[config.mk]
export PLATFORM = ihp-sg13g2
export DESIGN_NAME = rpsc_rf_sequencer
export DESIGN_NICKNAME = d
export VERILOG_FILES = /design/src/rtl/rpsc_pkg.sv /design/src/rtl/rpsc_step_timer.sv /design/src/rtl/rpsc_rf_sequencer.sv
export SDC_FILE = /design/constraint.sdc
export NUM_CORES = 1
export LEC_CHECK = 0
export ABC_AREA = 1
export BUFFER_PORTS_ARGS = -buffer_cell sg13g2_buf_2
export CORE_MARGIN = 20
export CORE_UTILIZATION = 40
export DETAILED_ROUTE_END_ITERATION = 8
export SYNTH_ARGS = -nofsm -noshare
export SYNTH_HDL_FRONTEND = slang
export SYNTH_SLANG_ARGS = --single-unit
[constraint.sdc]
create_clock -name clk -period 4 [get_ports clk]
set_input_delay 0.4 -clock clk [delete_from_list [all_inputs] [get_ports clk]]
set_output_delay 0.4 -clock clk [all_outputs]
set_load 0.005 [all_outputs]
[src/rtl/rpsc_pkg.sv]
// Shared types and default timing constants for the RF power-supply sequencer.
// Status and enable vectors are ordered bit 0 = CA, 1 = G1, 2 = G2, 3 = DR_AMP, 4 = Anode.
package rpsc_pkg;

    localparam int unsigned DEF_WARM_CYC    = 16;
    localparam int unsigned DEF_SETTLE_CYC  = 4;
    localparam int unsigned DEF_TIMEOUT_CYC = 32;

    typedef enum logic [3:0] {
        OFF      = 4'd0,
        CA_WARM  = 4'd1,
        G1_UP    = 4'd2,
        G2_UP    = 4'd3,
        DRAMP_UP = 4'd4,
        ANODE_UP = 4'd5,
        RF_ON    = 4'd6,
        SHUTDOWN = 4'd7,
        FAULT    = 4'd8
    } state_t;

    typedef enum logic [3:0] {
        NONE        = 4'd0,
        EXT_FF      = 4'd1,
        TIMEOUT     = 4'd2,
        STATUS_LOST = 4'd3
    } fault_code_t;

    // Statuses already confirmed by earlier steps, whose loss is a fault in this state.
    function automatic logic [4:0] confirmed_mask(input state_t s);
        case (s)
            G1_UP:    return 5'b00001;
            G2_UP:    return 5'b00011;
            DRAMP_UP: return 5'b00111;
            ANODE_UP: return 5'b01111;
            RF_ON:    return 5'b11111;
            default:  return 5'b00000;
        endcase
    endfunction

endpackage

[src/rtl/rpsc_step_timer.sv]
// Settle and timeout counters for one sequencing step.
// A clear pulse makes the counters behave as if they were zeroed on the entry edge.
module rpsc_step_timer
    import rpsc_pkg::*;
#(
    parameter int unsigned WARM_CYC    = DEF_WARM_CYC,
    parameter int unsigned SETTLE_CYC  = DEF_SETTLE_CYC,
    parameter int unsigned TIMEOUT_CYC = DEF_TIMEOUT_CYC
) (
    input  logic clk,
    input  logic rst_n,
    input  logic clear,
    input  logic count,
    input  logic warm,
    output logic settle_done,
    output logic timeout_done
);

    localparam int unsigned CW = $clog2(TIMEOUT_CYC + 1);
    localparam logic [CW:0] WARM_LIM   = (CW+1)'(WARM_CYC);
    localparam logic [CW:0] SETTLE_LIM = (CW+1)'(SETTLE_CYC);
    localparam logic [CW:0] TMO_LIM    = (CW+1)'(TIMEOUT_CYC);

    logic [CW-1:0] settle_cnt;
    logic [CW-1:0] tmo_cnt;
    logic [CW:0]   settle_nxt;
    logic [CW:0]   tmo_nxt;
    logic [CW:0]   target;

    // Done flags look one count ahead so the step can advance on the edge the count is reached.
    always_comb begin
        settle_nxt   = (clear ? '0 : {1'b0, settle_cnt}) + (CW+1)'(1);
        tmo_nxt      = (clear ? '0 : {1'b0, tmo_cnt}) + (CW+1)'(1);
        target       = warm ? WARM_LIM : SETTLE_LIM;
        settle_done  = count && (settle_nxt >= target);
        timeout_done = (tmo_nxt >= TMO_LIM);
    end

    always_ff @(posedge clk or negedge rst_n) begin
        if (!rst_n) begin
            settle_cnt <= '0;
            tmo_cnt    <= '0;
        end else begin
            settle_cnt <= !count ? '0 : ((settle_nxt > TMO_LIM) ? settle_cnt : settle_nxt[CW-1:0]);
            tmo_cnt    <= (tmo_nxt > TMO_LIM) ? tmo_cnt : tmo_nxt[CW-1:0];
        end
    end

endmodule

[src/rtl/rpsc_rf_sequencer.sv]
// RF power-supply sequencer: ordered supply start-up, permit/reduce/alarm handling,
// orderly reverse shutdown and first-fault latching.
module rpsc_rf_sequencer
    import rpsc_pkg::*;
#(
    parameter int unsigned WARM_CYC    = DEF_WARM_CYC,
    parameter int unsigned SETTLE_CYC  = DEF_SETTLE_CYC,
    parameter int unsigned TIMEOUT_CYC = DEF_TIMEOUT_CYC
) (
    input  logic       clk,
    input  logic       Not_Reset,
    input  logic       i_Start,
    input  logic       i_Stop,
    input  logic       i_Fault_Clr,
    input  logic       i_Not_CA_ON,
    input  logic       i_Not_G1_OK,
    input  logic       i_Not_G2_OK,
    input  logic       i_Not_DR_AMP_OK,
    input  logic       i_Not_Anode_ON,
    input  logic [4:0] i_FF,
    input  logic       i_Reduce_Req,
    output logic       o_CA_EN,
    output logic       o_G1_EN,
    output logic       o_G2_EN,
    output logic       o_DR_AMP_EN,
    output logic       o_Anode_EN,
    output logic       o_Not_RF_PERM,
    output logic       o_Not_Alarm,
    output logic       o_Not_RF_RED,
    output logic [3:0] o_State,
    output logic [3:0] o_Fault_Code
);

    state_t      state;
    fault_code_t code;
    fault_code_t fault_kind;
    logic [4:0]  en;
    logic [4:0]  status_ok;
    logic        perm_n, alarm_n, red_n;
    logic        timer_clear;
    logic        in_step, own_ok, lost, fault_hit;
    logic        settle_done, timeout_done;

    assign status_ok = ~{i_Not_Anode_ON, i_Not_DR_AMP_OK, i_Not_G2_OK, i_Not_G1_OK, i_Not_CA_ON};

    // SHUTDOWN reuses the settle counter as a free-running drop interval.
    always_comb begin
        in_step = state inside {CA_WARM, G1_UP, G2_UP, DRAMP_UP, ANODE_UP};
        own_ok  = 1'b0;
        case (state)
            CA_WARM:  own_ok = status_ok[0];
            G1_UP:    own_ok = status_ok[1];
            G2_UP:    own_ok = status_ok[2];
            DRAMP_UP: own_ok = status_ok[3];
            ANODE_UP: own_ok = status_ok[4];
            SHUTDOWN: own_ok = 1'b1;
            default:  own_ok = 1'b0;
        endcase
        lost      = |(confirmed_mask(state) & ~status_ok);
        fault_hit = (state != FAULT) && ((|i_FF) || lost || (in_step && timeout_done));
        if (|i_FF)     fault_kind = EXT_FF;
        else if (lost) fault_kind = STATUS_LOST;
        else           fault_kind = TIMEOUT;
    end

    rpsc_step_timer #(
        .WARM_CYC    (WARM_CYC),
        .SETTLE_CYC  (SETTLE_CYC),
        .TIMEOUT_CYC (TIMEOUT_CYC)
    ) u_timer (
        .clk          (clk),
        .rst_n        (Not_Reset),
        .clear        (timer_clear),
        .count        (own_ok),
        .warm         (state == CA_WARM),
        .settle_done  (settle_done),
        .timeout_done (timeout_done)
    );

    always_ff @(posedge clk or negedge Not_Reset) begin
        if (!Not_Reset) begin
            state       <= OFF;
            code        <= NONE;
            en          <= '0;
            perm_n      <= 1'b1;
            alarm_n     <= 1'b1;
            red_n       <= 1'b1;
            timer_clear <= 1'b0;
        end else begin
            timer_clear <= 1'b0;
            if (fault_hit) begin
                state   <= FAULT;
                code    <= fault_kind;
                en      <= '0;
                perm_n  <= 1'b1;
                alarm_n <= 1'b0;
                red_n   <= 1'b1;
            end else begin
                case (state)
                    OFF: if (i_Start) begin
                        state       <= CA_WARM;
                        en          <= 5'b00001;
                        timer_clear <= 1'b1;
                    end
                    CA_WARM, G1_UP, G2_UP, DRAMP_UP, ANODE_UP: begin
                        if (i_Stop) begin
                            state       <= SHUTDOWN;
                            timer_clear <= 1'b1;
                        end else if (settle_done) begin
                            state       <= state_t'(state + 4'd1);
                            en          <= {en[3:0], 1'b1};
                            timer_clear <= 1'b1;
                            if (state == ANODE_UP) begin
                                perm_n <= 1'b0;
                                red_n  <= !i_Reduce_Req;
                            end
                        end
                    end
                    RF_ON: begin
                        if (i_Stop) begin
                            state       <= SHUTDOWN;
                            perm_n      <= 1'b1;
                            red_n       <= 1'b1;
                            timer_clear <= 1'b1;
                        end else begin
                            red_n <= !i_Reduce_Req;
                        end
                    end
                    // Enables are a contiguous run from CA, so shifting right drops the newest supply.
                    SHUTDOWN: if (settle_done) begin
                        en          <= en >> 1;
                        timer_clear <= 1'b1;
                        if (!en[1]) state <= OFF;
                    end
                    FAULT: if (i_Fault_Clr && !(|i_FF)) begin
                        state   <= OFF;
                        code    <= NONE;
                        alarm_n <= 1'b1;
                    end
                    default: state <= OFF;
                endcase
            end
        end
    end

    assign o_CA_EN       = en[0];
    assign o_G1_EN       = en[1];
    assign o_G2_EN       = en[2];
    assign o_DR_AMP_EN   = en[3];
    assign o_Anode_EN    = en[4];
    assign o_Not_RF_PERM = perm_n;
    assign o_Not_Alarm   = alarm_n;
    assign o_Not_RF_RED  = red_n;
    assign o_State       = state;
    assign o_Fault_Code  = code;

endmodule

### After elaboration in Yosys (flattened, before gate mapping)

Index checks and enable logic that the tools add are counted.

| word-level totals | value |
|---|---|
| RAM bits | 0 |
| memories kept | 0 |
| output and inout port bits | 16 |
| logic and storage cells | 107 |
| bits in latches | 0 |
| ROM bits | 0 |
| register bits after elaboration | 29 |

| operators by class | value |
|---|---|
| divide/modulo/power cells | 0 |
| shift-type cells | 0 |
| multiplexer cells | 47 |
| magnitude comparators | 4 |
| reductions and logical operators | 22 |
| bitwise gates (word level) | 3 |
| $add $sub $neg | 3 |
| $mul | 0 |
| equal/unequal tests | 19 |

Operator list:

| kind | number |
|---|---|
| 4-bit 2-to-1 mux | 10 |
| 5-bit 2-to-1 mux | 6 |
| 5-bit case mux with 5 select lines | 1 |
| 6-bit 2-to-1 mux | 4 |
| 3-bit inequality test (second input constant) | 8 |
| 4-bit case mux with 5 select lines | 1 |
| 1-bit 2-to-1 mux | 19 |
| 4-bit by 3-bit == test with 1-bit output (second input constant) | 4 |
| 5-bit case mux with 3 select lines | 1 |
| 5-bit OR reduction | 3 |
| 7-bit by 1-bit adder with 7-bit output (second input constant) | 2 |
| 7-bit by 6-bit > comparator with 1-bit output (second input constant) | 2 |
| 5-bit NOT | 2 |
| 5-bit AND reduction | 2 |
| 4-bit by 2-bit == test with 1-bit output (second input constant) | 2 |
| 4-bit inequality test (second input constant) | 2 |
| 7-bit by 6-bit greater-or-equal comparator with 1-bit output (second input constant) | 1 |
| 7-bit greater-or-equal comparator | 1 |
| 1-bit case mux with 6 select lines | 1 |
| 6-bit AND reduction | 1 |
| 5-bit bitwise AND | 1 |
| 5-bit nonzero test | 1 |
| 4-bit by 1-bit adder with 4-bit output (second input constant) | 1 |
| 4-bit by 1-bit == test with 1-bit output (second input constant) | 1 |
| other kinds (14) | 21 |

### Logic depth before layout (Yosys ltp)

Gate-level depths: netlist of run 1.

| logic depth | value |
|---|---|
| word-level depth | 9 |
| mapped depth | 16 |

### Cells and area by module

A second synthesis of run 1 with hierarchy kept.

| second synthesis, totals | value |
|---|---|
| cells, all modules | 245 |
| area, all modules | 3120.7 um2 |

By module, submodules not included:

| module | sequential area each (um2) | area an instance (um2) | instances | cells each |
|---|---|---|---|---|
| rpsc_rf_sequencer | 734.8 | 1997.6 | 1 | 166 |
| rpsc_step_timer | 587.9 | 1123.1 | 1 | 79 |

### Worst setup path before layout of run 1

OpenSTA, ideal clock, no wires.

| timing | value |
|---|---|
| kind | input to register |
| start | input i_FF[0] |
| end | register state[1] (netlist: o_State[1]) |
| buffers on the path | 1 |
| stages on the path | 12 |
| slack | 2.606 ns |
| data arrival time | 1.276 ns |
| cell sequence | nor2_1 > nand3_1 > nor2_1 > a21oi_1 > nor2b_2 > buf_8 > nand3_1 > inv_1 > nor2_2 > nand2_2 > nand2_1 > nand2_1 |

| on the way | value |
|---|---|
| longest elaborated chain between the ends | 6 |
| elaborated cells between the ends (all ways) | 14 |
| those cells by class | eq/ne: 6; mux: 1; reduce/logical: 7 |

Ends and longest elaborated chain:

| element | line | RTL |
|---|---|---|
| from (decl) | rpsc_rf_sequencer.sv:20 | `input logic [4:0] i_FF,` |
| 5-bit OR reduction (*) | rpsc_rf_sequencer.sv:60, rpsc_rf_sequencer.sv:135 |  |
| 1-bit logical OR (2 in a row) | rpsc_rf_sequencer.sv:60 | `fault_hit = (state != FAULT) && ((\|i_FF) \|\| lost \|\| (in_step && timeout_done));` |
| 1-bit logical AND | rpsc_rf_sequencer.sv:60 |  |
| 4-bit inequality test (no source line) or 3-bit inequality test (tied branches) | - |  |
| 6-bit AND reduction (no source line) | - |  |
| to (signal assigned) | rpsc_rf_sequencer.sv:110 | `state <= state_t'(state + 4'd1);` |
| to (decl) | rpsc_rf_sequencer.sv:34 | `state_t state;` |

Every way passes the cells marked *; elsewhere a longest branch is shown, timed or not.
A chain may end at the register's enable or synchronous reset.

### Worst setup path in the final report of run 1

| timing | value |
|---|---|
| start | register state[1] (netlist: o_State[1]) |
| end | register en[4] |

| on the way | value |
|---|---|
| longest elaborated chain between the ends | 9 |
| elaborated cells between the ends (all ways) | 30 |
| those cells by class | order compare: 1; eq/ne: 12; mux: 5; bitwise: 1; reduce/logical: 11 |

Ends and longest elaborated chain:

| element | line | RTL |
|---|---|---|
| 4-bit by 3-bit == test with 1-bit output (tied with other cells) | rpsc_pkg.sv:30 | `case (s)` |
| 5-bit case mux with 5 select lines | rpsc_pkg.sv:30 |  |
| 5-bit bitwise AND | rpsc_rf_sequencer.sv:59 | `lost = \|(confirmed_mask(state) & ~status_ok);` |
| 5-bit OR reduction | rpsc_rf_sequencer.sv:59 |  |
| 1-bit logical OR (2 in a row) | rpsc_rf_sequencer.sv:60 |  |
| 1-bit logical AND | rpsc_rf_sequencer.sv:60 |  |
| 3-bit inequality test (no source line) or 4-bit nonzero test (tied branches) | - |  |
| 5-bit AND reduction (no source line) | - |  |
| to (signal assigned) | rpsc_rf_sequencer.sv:111 | `en <= {en[3:0], 1'b1};` |
| to (signal assigned) | rpsc_rf_sequencer.sv:131 | `en <= en >> 1;` |
| to (decl) | rpsc_rf_sequencer.sv:37 | `logic [4:0] en;` |

Several ways; a longest one is shown, not always the timed one.

==> results.md, run 1 <==
- The synthesized netlist devotes 36.6% of its cell area to simple gates.
- The final critical delay including setup and external delays is 1.66 ns.
- The post-synthesis instance area is 0.00316 mm^2.
- TritonCTS built the clock tree.
- The number of max-fanout violations in the final report is 0.
- In this run the horizontal extent of the chip is 129 um.
- The share of total power dissipated in the clock network is 11.5%.
- The synthesized netlist contains 26 unique library cells.
- The min-delay analysis places its worst path in the category flip-flop to flip-flop.
- The sequential-to-total area share from yosys stat is 41.9%.
- In this run the clock root is driven by a sg13g2_buf_4.
- Once placement finished, the instance area stood at 0.00340 mm^2.
- The maximum number of pins on one net before global-route repair is 9.
- The iteration-0 DRC count of the detailed router is 53.
- The effective utilization at floorplan is 43.0%.
- The worst hold margin is 0.279 ns.
- The maximum fanout along the worst path is 7.
- The number of max-slew violations in the final report was 0.
- After Yosys synthesis, XOR and XNOR cells account for 0.920% of the synthesized area.
- In this run, the combinational gates consume 35.2% of the power.
- The worst path meets setup with 2.34 ns of slack.
- Data on the critical path is required at its endpoint by 4.08 ns.
- The design area is 0.00348 mm^2.
- Counting flops and latches in the post-synthesis netlist gives 27.
- The run finished with clean final reports.
- Summed over all nets, the half-perimeter wirelength after detailed placement is 4730 um.
- The internal portion of the total power is 0.000624 W.
- Registers are responsible for 53.3% of the overall power.
- By area, the combinational part of the netlist is dominated by simple AND/OR/NAND/NOR gates.
- The clock skew is 0.00542 ns.
- Setup violations remaining at the end of the flow were counted as 0.
- The transition time of the tightest slew-check pin is 0.302 ns.
- The tap cell count is 0.
- The total of hold buffers inserted after clock tree synthesis is 0.
- For this run, the leading register cell type out of synthesis is sg13g2_dfrbpq_1.
- The critical path launch point type is a flip-flop.
- The capturing element type of the critical path is a flip-flop.
- The switching share of power is 32.6%.
- Using the TritonRoute via totals, the vias-per-cell ratio works out to 5.55.
- The routed length per placed instance is 20.1 um.
- The number of buffers inserted by post-CTS setup repair is 0.
- The tool flagged a number of max-cap violations equal to 0.
- After clock tree synthesis, the clock-pin slew on the worst setup and hold paths is 0.05 ns.
- The static leakage power is 247 nW.
- The number of antenna violations at the first check in global routing was 0.
- The area growth from synthesis to layout is 10.2%.
- The fraction of the cycle the final worst path needs is 41.6%.
- The count of mapped cells out of synthesis is 250.
- The count of standard-cell rows is 22.
- Setup repair after global routing left no endpoint under its margin.
- The core region is 0.00734 mm^2.
- The accumulated negative setup slack is 0 ns.
- The mux cell area share after synthesis is 0%.
- The number of failing hold endpoints at the final stage was 0.
- The warning count from the yosys run is 1.
- The layout has 494 filler cells.
- The via count of the first global-routing pass is 1659.
- The final layout contains routed wiring with a total length of 5800 um.
- The clock passes through at most 2 buffers.
- The post-placement worst setup slack is 2.31 ns.
- At the end of the flow, the number of nets in the layout was 306.
- In this run the tightest slew margin relative to its limit is 88.0%.
- The peak ir drop on the vdd network is 5.51 mV.
- The final routed DRC violation total is 0.
- The global-route congestion overflow total is 0.
- The count of nets left with antenna violations once routing finished came out at 0.
- For this design the ratio of total power to cell area is 266 mW/mm^2.
- The sink count of the clock tree is 27.
- 0 antenna diodes ended up in the layout.
- The die footprint is 0.0166 mm^2.
- The H-tree was split into 2 levels.
- In this run the vertical extent of the chip is 129 um.
- The post-CTS resize count is 0.
- The first-pass iteration count of the detailed router is 4.
- The last weighted congestion value of the routability-driven placer is 0.528.
- The post-route netlist has 17.6% of its cells at a drive strength greater than 1.
- Global routing used 5.16% of the available tracks.
- The number of clock buffers added by TritonCTS is 5.
- For this run, the top clock speed supported by timing is 602 MHz.
- The critical path is of the flip-flop to flip-flop type.
- Input and output buffers added on the ports amount to 29.
- Data arrives at the worst endpoint at 1.75 ns.
- The share of the synthesized area in compound gates (AO/OA/AOI/OAI) is 9.83%.
- The I/O pin total is 32.
- The later pin in the worst-skew pair is clocked with a latency of 0.20 ns.
- The global-route wire length before repair is 9560 um.
- The core utilization of the finished layout is 47.3%.
- The mean cell area of the mapped netlist is 12.6 um^2.
- The switching power is 0.000301 W.
- The final route contains 1605 vias.
## power groups by stage
stage	clock network (W)	registers (W)	logic, W
after detailed placement	0	0.000498	0.000328
after CTS	0.000112	0.000493	0.000331
after global routing	0.000120	0.000498	0.000374
after floorplan	0	0.000492	0.000255
after global placement	0	0.000497	0.000324
final	0.000106	0.000493	0.000326
## routing by layer
layer / GRT usage, % / vias up / wire length, um
Metal1: - / 892 / -
Metal2: 13.0 / 702 / 3280
Metal3: 8.22 / 11 / 2480
Metal4: 0 / 0 / 40
Metal5: 0 / - / 0
## Yosys cell counts (4+ instances only)
library cell     count  area [um^2]
sg13g2_inv_1        35          191
sg13g2_a21oi_1      14          127
sg13g2_nor2b_1       4         36.3
sg13g2_a22oi_1       4         43.4
sg13g2_nor3_1        9         81.6
sg13g2_nor2_2        6         65.3
sg13g2_nand2_2       4         43.5
sg13g2_dfrbpq_1     27         1320
sg13g2_nand2_1      51          370
sg13g2_o21ai_1      14          127
sg13g2_nand3_1      21          191
sg13g2_nor2_1       36          261
## registers in the layout, summed over array words and instances (netlist names)
signal              count
o_Not_RF_RED            1
timer_clear             1
o_Fault_Code            2
u_timer.tmo_cnt         6
o_Not_RF_PERM           1
en                      5
u_timer.settle_cnt      6
o_State                 4
o_Not_Alarm             1
## cell usage in the layout (no fill, tap or decap), types with 6 or more instances in the layout
cell / Yosys / final
sg13g2_a21oi_1: 14 / 14
sg13g2_buf_1: 2 / 8
sg13g2_buf_2: 0 / 29
sg13g2_dfrbpq_1: 27 / 27
sg13g2_inv_1: 35 / 36
sg13g2_nand2_1: 51 / 51
sg13g2_nand3_1: 21 / 21
sg13g2_nor2_1: 36 / 36
sg13g2_nor2_2: 6 / 6
sg13g2_nor3_1: 9 / 9
sg13g2_o21ai_1: 14 / 14
## kinds of logic (layout without fill, tap and decap cells)
family	after synthesis	in the layout
flip-flops	27	27
AND/OR/NAND/NOR	141	141
XOR/XNOR	2	2
buffers and inverters	46	84
AO/OA/AOI/OAI	33	33
other	1	2
## metrics by stage
step | total power, W | cells
detailed placement | 0.000827 | 283
CTS | 0.000936 | 289
global placement | 0.000821 | 283
finish | 0.000925 | 289
floorplan | 0.000746 | 251
global route | 0.000992 | 289
## final cells by class
class                           count  area, um^2  share of cell area, %
Sequential cell                    27        1320                   38.0
Timing Repair Buffer               37         321                   9.24
Tie cell                            2        14.5                  0.418
Clock inverter                      1        5.44                  0.157
Inverter                           41         245                   7.05
Clock buffer                        5        72.6                   2.09
Multi-Input combinational cell    176        1500                   43.0
## critical path, stage by stage, from the launching register on
cell and delay, ns:
sg13g2_dfrbpq_1 0.28, sg13g2_nand2_1 0.18, sg13g2_xnor2_1 0.13, sg13g2_nor2_1 0.05, sg13g2_nor2_1 0.11, sg13g2_a21oi_1 0.10, sg13g2_nor2b_2 0.13, sg13g2_buf_1 0.17
sg13g2_nand2_1 0.09, sg13g2_nand2_1 0.08, sg13g2_nor2_2 0.09, sg13g2_inv_4 0.04, sg13g2_nand2_1 0.06, sg13g2_nand2_1 0.03
## final timing paths
kind | endpoint | cells after the start | startpoint | slack, ns
worst max-delay path | en[4] | 13 | o_State[1] | 2.34
worst min-delay path | u_timer.tmo_cnt[3] | 1 | timer_clear | 0.28
worst max register to register | en[4] | 13 | o_State[1] | 2.34
worst min register to register | u_timer.tmo_cnt[3] | 1 | timer_clear | 0.28
max in group asynchronous | timer_clear | 4 | Not_Reset | 2.88
min in group asynchronous | o_Fault_Code[1] | 1 | Not_Reset | 0.42
Note: power is estimated with default switching activity, not from simulation.
==> inputs of run 2 (changes only) <==
--- a/config.mk
+++ b/config.mk
@@ -5,7 +5,7 @@
 export SDC_FILE = /design/constraint.sdc
 export NUM_CORES = 1
 export LEC_CHECK = 0
-export ABC_AREA = 1
+export ABC_AREA = 0
 export BUFFER_PORTS_ARGS = -buffer_cell sg13g2_buf_2
 export CORE_MARGIN = 20
 export CORE_UTILIZATION = 40
==> constraint.sdc (replaced) <==
create_clock -name clk -period 1.6 [get_ports clk]
set_input_delay 0.16 -clock clk [delete_from_list [all_inputs] [get_ports clk]]
set_output_delay 0.16 -clock clk [all_outputs]
set_load 0.005 [all_outputs]
==> results.md, run 2 <==
- The TritonCTS clock tree is built (unchanged).
- The maximum fanout along the worst path is 8 (was 7).
- The number of cells traversed by the worst register-to-register path is 9 (was 13).
- The tap cell count is 0 (unchanged).
- The I/O pin total is 32 (unchanged).
- The number of antenna violations at the first check in global routing came to 0 (unchanged).
- The growth of design area from synthesis to finish came to 13.2% (was 10.2%).
- The mean cell area of the mapped netlist was 15.6 um^2 (was 12.6 um^2).
- The vertical extent of the die is 130 um (was 129 um).
- The critical path capture point is o_State[1] (was en[4]).
- The total routing usage reported by global routing is 5.21% (was 5.16%).
- The ratio of total power to cell area is 600 mW/mm^2 (was 266 mW/mm^2).
- The worst min-delay path class is input port to flip-flop (was flip-flop to flip-flop).
- The routed length on Metal4 is 84 um (was 40 um).
- The global-route congestion overflow total is 0 (unchanged).
- The number of fill cells came to 487 (was 494).
- The sequential-to-total area share from yosys stat is 40.9% (was 41.9%).
- The HPWL after detailed placement is 5010 um (was 4730 um).
- The dominant cell by count in the synthesized netlist is sg13g2_dfrbpq_1 (was sg13g2_nand2_1).
- The port buffer count is 29 (unchanged).
- The clock-pin slew reported for the worst setup and hold paths after clock tree synthesis came to 0.05 ns (about the same).
- The remaining antenna violation count after routing is 0 (unchanged).
- The final routed DRC violation total is 0 (unchanged).
- The via count of the first global-routing pass is 1609 (was 1659).
- The wire length the detailed router placed on Metal2 came to 3760 um (was 3280 um).
- The maximum number of pins on one net before global-route repair is 9 (unchanged).
- The achievable frequency is 674 MHz (was 602 MHz).
- The total of max-cap violations is 0 (unchanged).
- The fraction of the cycle the final worst path needs is 92.7% (was 41.6%).
- The count of placed standard cells in the final layout, fillers left out came to 259 (was 289).
- The register bit total from synthesis is 27 (unchanged).
- RSZ-0062 raised after global routing: false (unchanged).
- The number of max-fanout violations in the final report is 0 (unchanged).
- The post-synthesis instance area is 0.00324 mm^2 (was 0.00316 mm^2).
- The critical path launch point type is a flip-flop (unchanged).
- The critical path class was flip-flop to flip-flop (unchanged).
- The warning count from the yosys run is 1 (unchanged).
- The iteration-0 DRC count of the detailed router came to 117 (was 53).
- The last weighted congestion value of the routability-driven placer is 0.482 (was 0.528).
- The global-route wire length before repair was 10200 um (was 9560 um).
- The number of max-slew violations in the final report is 0 (unchanged).
- The peak ir drop on the vdd network was 4.01 mV (was 5.51 mV).
- The sink count of the clock tree was 27 (unchanged).
- The CTS root buffer is sg13g2_buf_4 (unchanged).
- The fraction of layout cells with a size suffix above 1 is 23.2% (was 17.6%).
- The layout net count is 276 (was 306).
- The most common library cell in the layout ignoring fill and taps is sg13g2_buf_2 (was sg13g2_nand2_1).
- The accumulated negative setup slack is 0 ns (unchanged).
- Commonest cells after routing, fill and taps aside: sg13g2_buf_2, sg13g2_dfrbpq_1, sg13g2_nor2_1 (was sg13g2_nand2_1, sg13g2_inv_1, sg13g2_nor2_1).
- The total wire length after detailed routing was 6390 um (was 5800 um).
- The worst-case clock buffer depth is 2 (unchanged).
- The number of failing hold endpoints at the final stage came to 0 (unchanged).
- The count of standard-cell rows is 23 (was 22).
- The worst reg2reg path startpoint is o_State[2] (was o_State[1]).
- The die extent in x is 130 um (was 129 um).
- The transition time of the tightest slew-check pin is 0.205 ns (was 0.302 ns).
- The tightest slew margin relative to the limit was 91.8% (was 88.0%).
- The first-pass iteration count of the detailed router is 4 (unchanged).
- The via-per-instance ratio was 6.06 (was 5.55).
- The count of mapped cells out of synthesis is 207 (was 250).
- The required time of the worst setup path is 1.68 ns (was 4.08 ns).
- The most instantiated flip-flop cell in the synthesis netlist is sg13g2_dfrbpq_1 (unchanged).
- The critical hold path startpoint is i_Fault_Clr (was timer_clear).
- The total inserted antenna cells came to 0 (unchanged).
- The area share of the largest cell type after synthesis came to 40.9% (was 41.9%).
- The area inside the core boundary is 0.00780 mm^2 (was 0.00734 mm^2).
- Synth top cells by count: sg13g2_dfrbpq_1, sg13g2_nor2_1, sg13g2_a21oi_1, sg13g2_inv_1, sg13g2_o21ai_1 (was sg13g2_nand2_1, sg13g2_nor2_1, sg13g2_inv_1).
- Leading post-synthesis cells by cell area: sg13g2_dfrbpq_1, sg13g2_mux2_1, sg13g2_nor2_1 (was sg13g2_dfrbpq_1, sg13g2_nand2_1, sg13g2_nor2_1).
- The core utilization of the finished layout is 46.9% (was 47.3%).
- The overall via count from detail_route is 1570 (was 1605).
- Largest regs: u_timer.settle_cnt (6), u_timer.tmo_cnt (6), en (5) (unchanged).
- The Metal3 layer wire length in the routed design was 2540 um (was 2480 um).
- The die footprint came to 0.0169 mm^2 (was 0.0166 mm^2).
- The capturing element type of the critical path was a flip-flop (unchanged).
- The count of placed standard cells including taps came to 248 (was 283).
- The worst setup path startpoint was o_State[2] (was o_State[1]).
- The largest area contributor in the netlist is sg13g2_dfrbpq_1 (unchanged).
- The number of unique standard cell types used by synthesis is 37 (was 26).
- The number of buffers added by the clock tree synthesis step is 5 (unchanged).
- The critical register-to-register path endpoint is o_State[1] (was en[4]).
- The maximum level of the CTS H-tree is 2 (unchanged).
- The slack of the worst reg-to-reg path is 0.12 ns (was 2.34 ns).
- The final number of setup-violating endpoints is 0 (unchanged).
- The static leakage power is 272 nW (was 247 nW).
- The clock latency at the later pin of the worst-skew pair is 0.20 ns (about the same).
- The final critical delay including setup and external delays is 1.48 ns (was 1.66 ns).
- Outcome: complete, no violations (unchanged).
- The endpoint arrival time on the critical path is 1.57 ns (was 1.75 ns).
- The routed length per placed instance is 24.7 um (was 20.1 um).
- The clock skew is 0.00596 ns (was 0.00542 ns).
- The effective utilization at floorplan is 41.5% (was 43.0%).
[run 2: cell count changes in the layout (fill, tap and decap cells not counted), moves of 5 or more]
cell	before	now
sg13g2_nor2_1	36	21
sg13g2_nor3_1	9	4
sg13g2_mux2_1	0	10
sg13g2_nand2_1	51	10
sg13g2_buf_1	8	18
sg13g2_buf_2	29	35
sg13g2_inv_1	36	15
sg13g2_a221oi_1	0	5
sg13g2_nor2_2	6	0
sg13g2_nand3_1	21	12
[run 2: report_power, final]
part           switching, W  internal, W
sequential        0.0000835      0.00109
combinational      0.000377     0.000387
clock              0.000146     0.000118
[run 2: metrics by stage]
step | total power (W) | instance area, um^2 | hold WS, ns | setup slack [ns]
final | 0.00220 | 3660 | 0.172 | 0.116
after global routing | 0.00231 | 3660 | 0.166 | 0.0486
after CTS | 0.00212 | 3600 | 0.166 | 0.00243
after detailed placement | 0.00187 | 3520 | 0.270 | 0.0150
after global placement | 0.00186 | 3520 | 0.265 | 0.00441
after floorplan | 0.00171 | 3240 | 0.257 | 0.280
[run 2: worst min-delay path by stage]
stage                               to  depth (start not counted)
CTS                         o_State[3]                          3
detailed placement  u_timer.tmo_cnt[4]                          1
finish                      o_State[3]                          3
global route                o_State[3]                          3
floorplan                        en[0]                          0
global placement    u_timer.tmo_cnt[4]                          1
[run 2: what timing repair did]
item                       4_1_cts  5_1_grt
resized for setup                0        3
setup buffers                    0        5
setup endpoints to repair        0       10
hold buffers                     0        0
hold endpoints to repair         0        0
[run 2: kinds of logic (layout without fill, tap and decap cells)]
| group | count (synthesis) | count (layout) | share of synthesized area, % |
|---|---|---|---|
| other | 1 | 2 | 0.224 |
| flip-flops | 27 | 27 | 40.9 |
| XOR/XNOR | 9 | 9 | 4.04 |
| AO/OA/AOI/OAI | 45 | 45 | 14.5 |
| AND/OR/NAND/NOR | 90 | 90 | 27.4 |
| multiplexers | 10 | 10 | 5.61 |
| buffers and inverters | 25 | 76 | 7.40 |
[run 2: layer usage]
layer	vias up	part of all wire, %	global-route usage [%]
Metal1	848	-	-
Metal2	698	59	14.5
Metal3	24	40	7.30
Metal4	0	1.3	0
Metal5	-	0	0
[run 2: cell type report]
cell class | count | area [um^2] | area share [%]
clock inverters | 1 | 5.44 | 0.149
clock buffers | 5 | 72.6 | 1.98
tie cells | 2 | 14.5 | 0.396
flip-flops and latches | 27 | 1330 | 36.2
inverters | 14 | 76.2 | 2.08
multi-input cells | 154 | 1670 | 45.5
repair buffers | 56 | 501 | 13.7
[run 2: critical path, cell delays in order (launching register included)]
cell	delay (ns)
sg13g2_dfrbpq_2	0.24
sg13g2_buf_2	0.14
sg13g2_buf_1	0.14
sg13g2_nor3_2	0.07
sg13g2_and2_1	0.10
sg13g2_o21ai_1	0.13
sg13g2_nand4_1	0.15
sg13g2_a22oi_1	0.11
sg13g2_buf_2	0.12
sg13g2_mux2_1	0.16
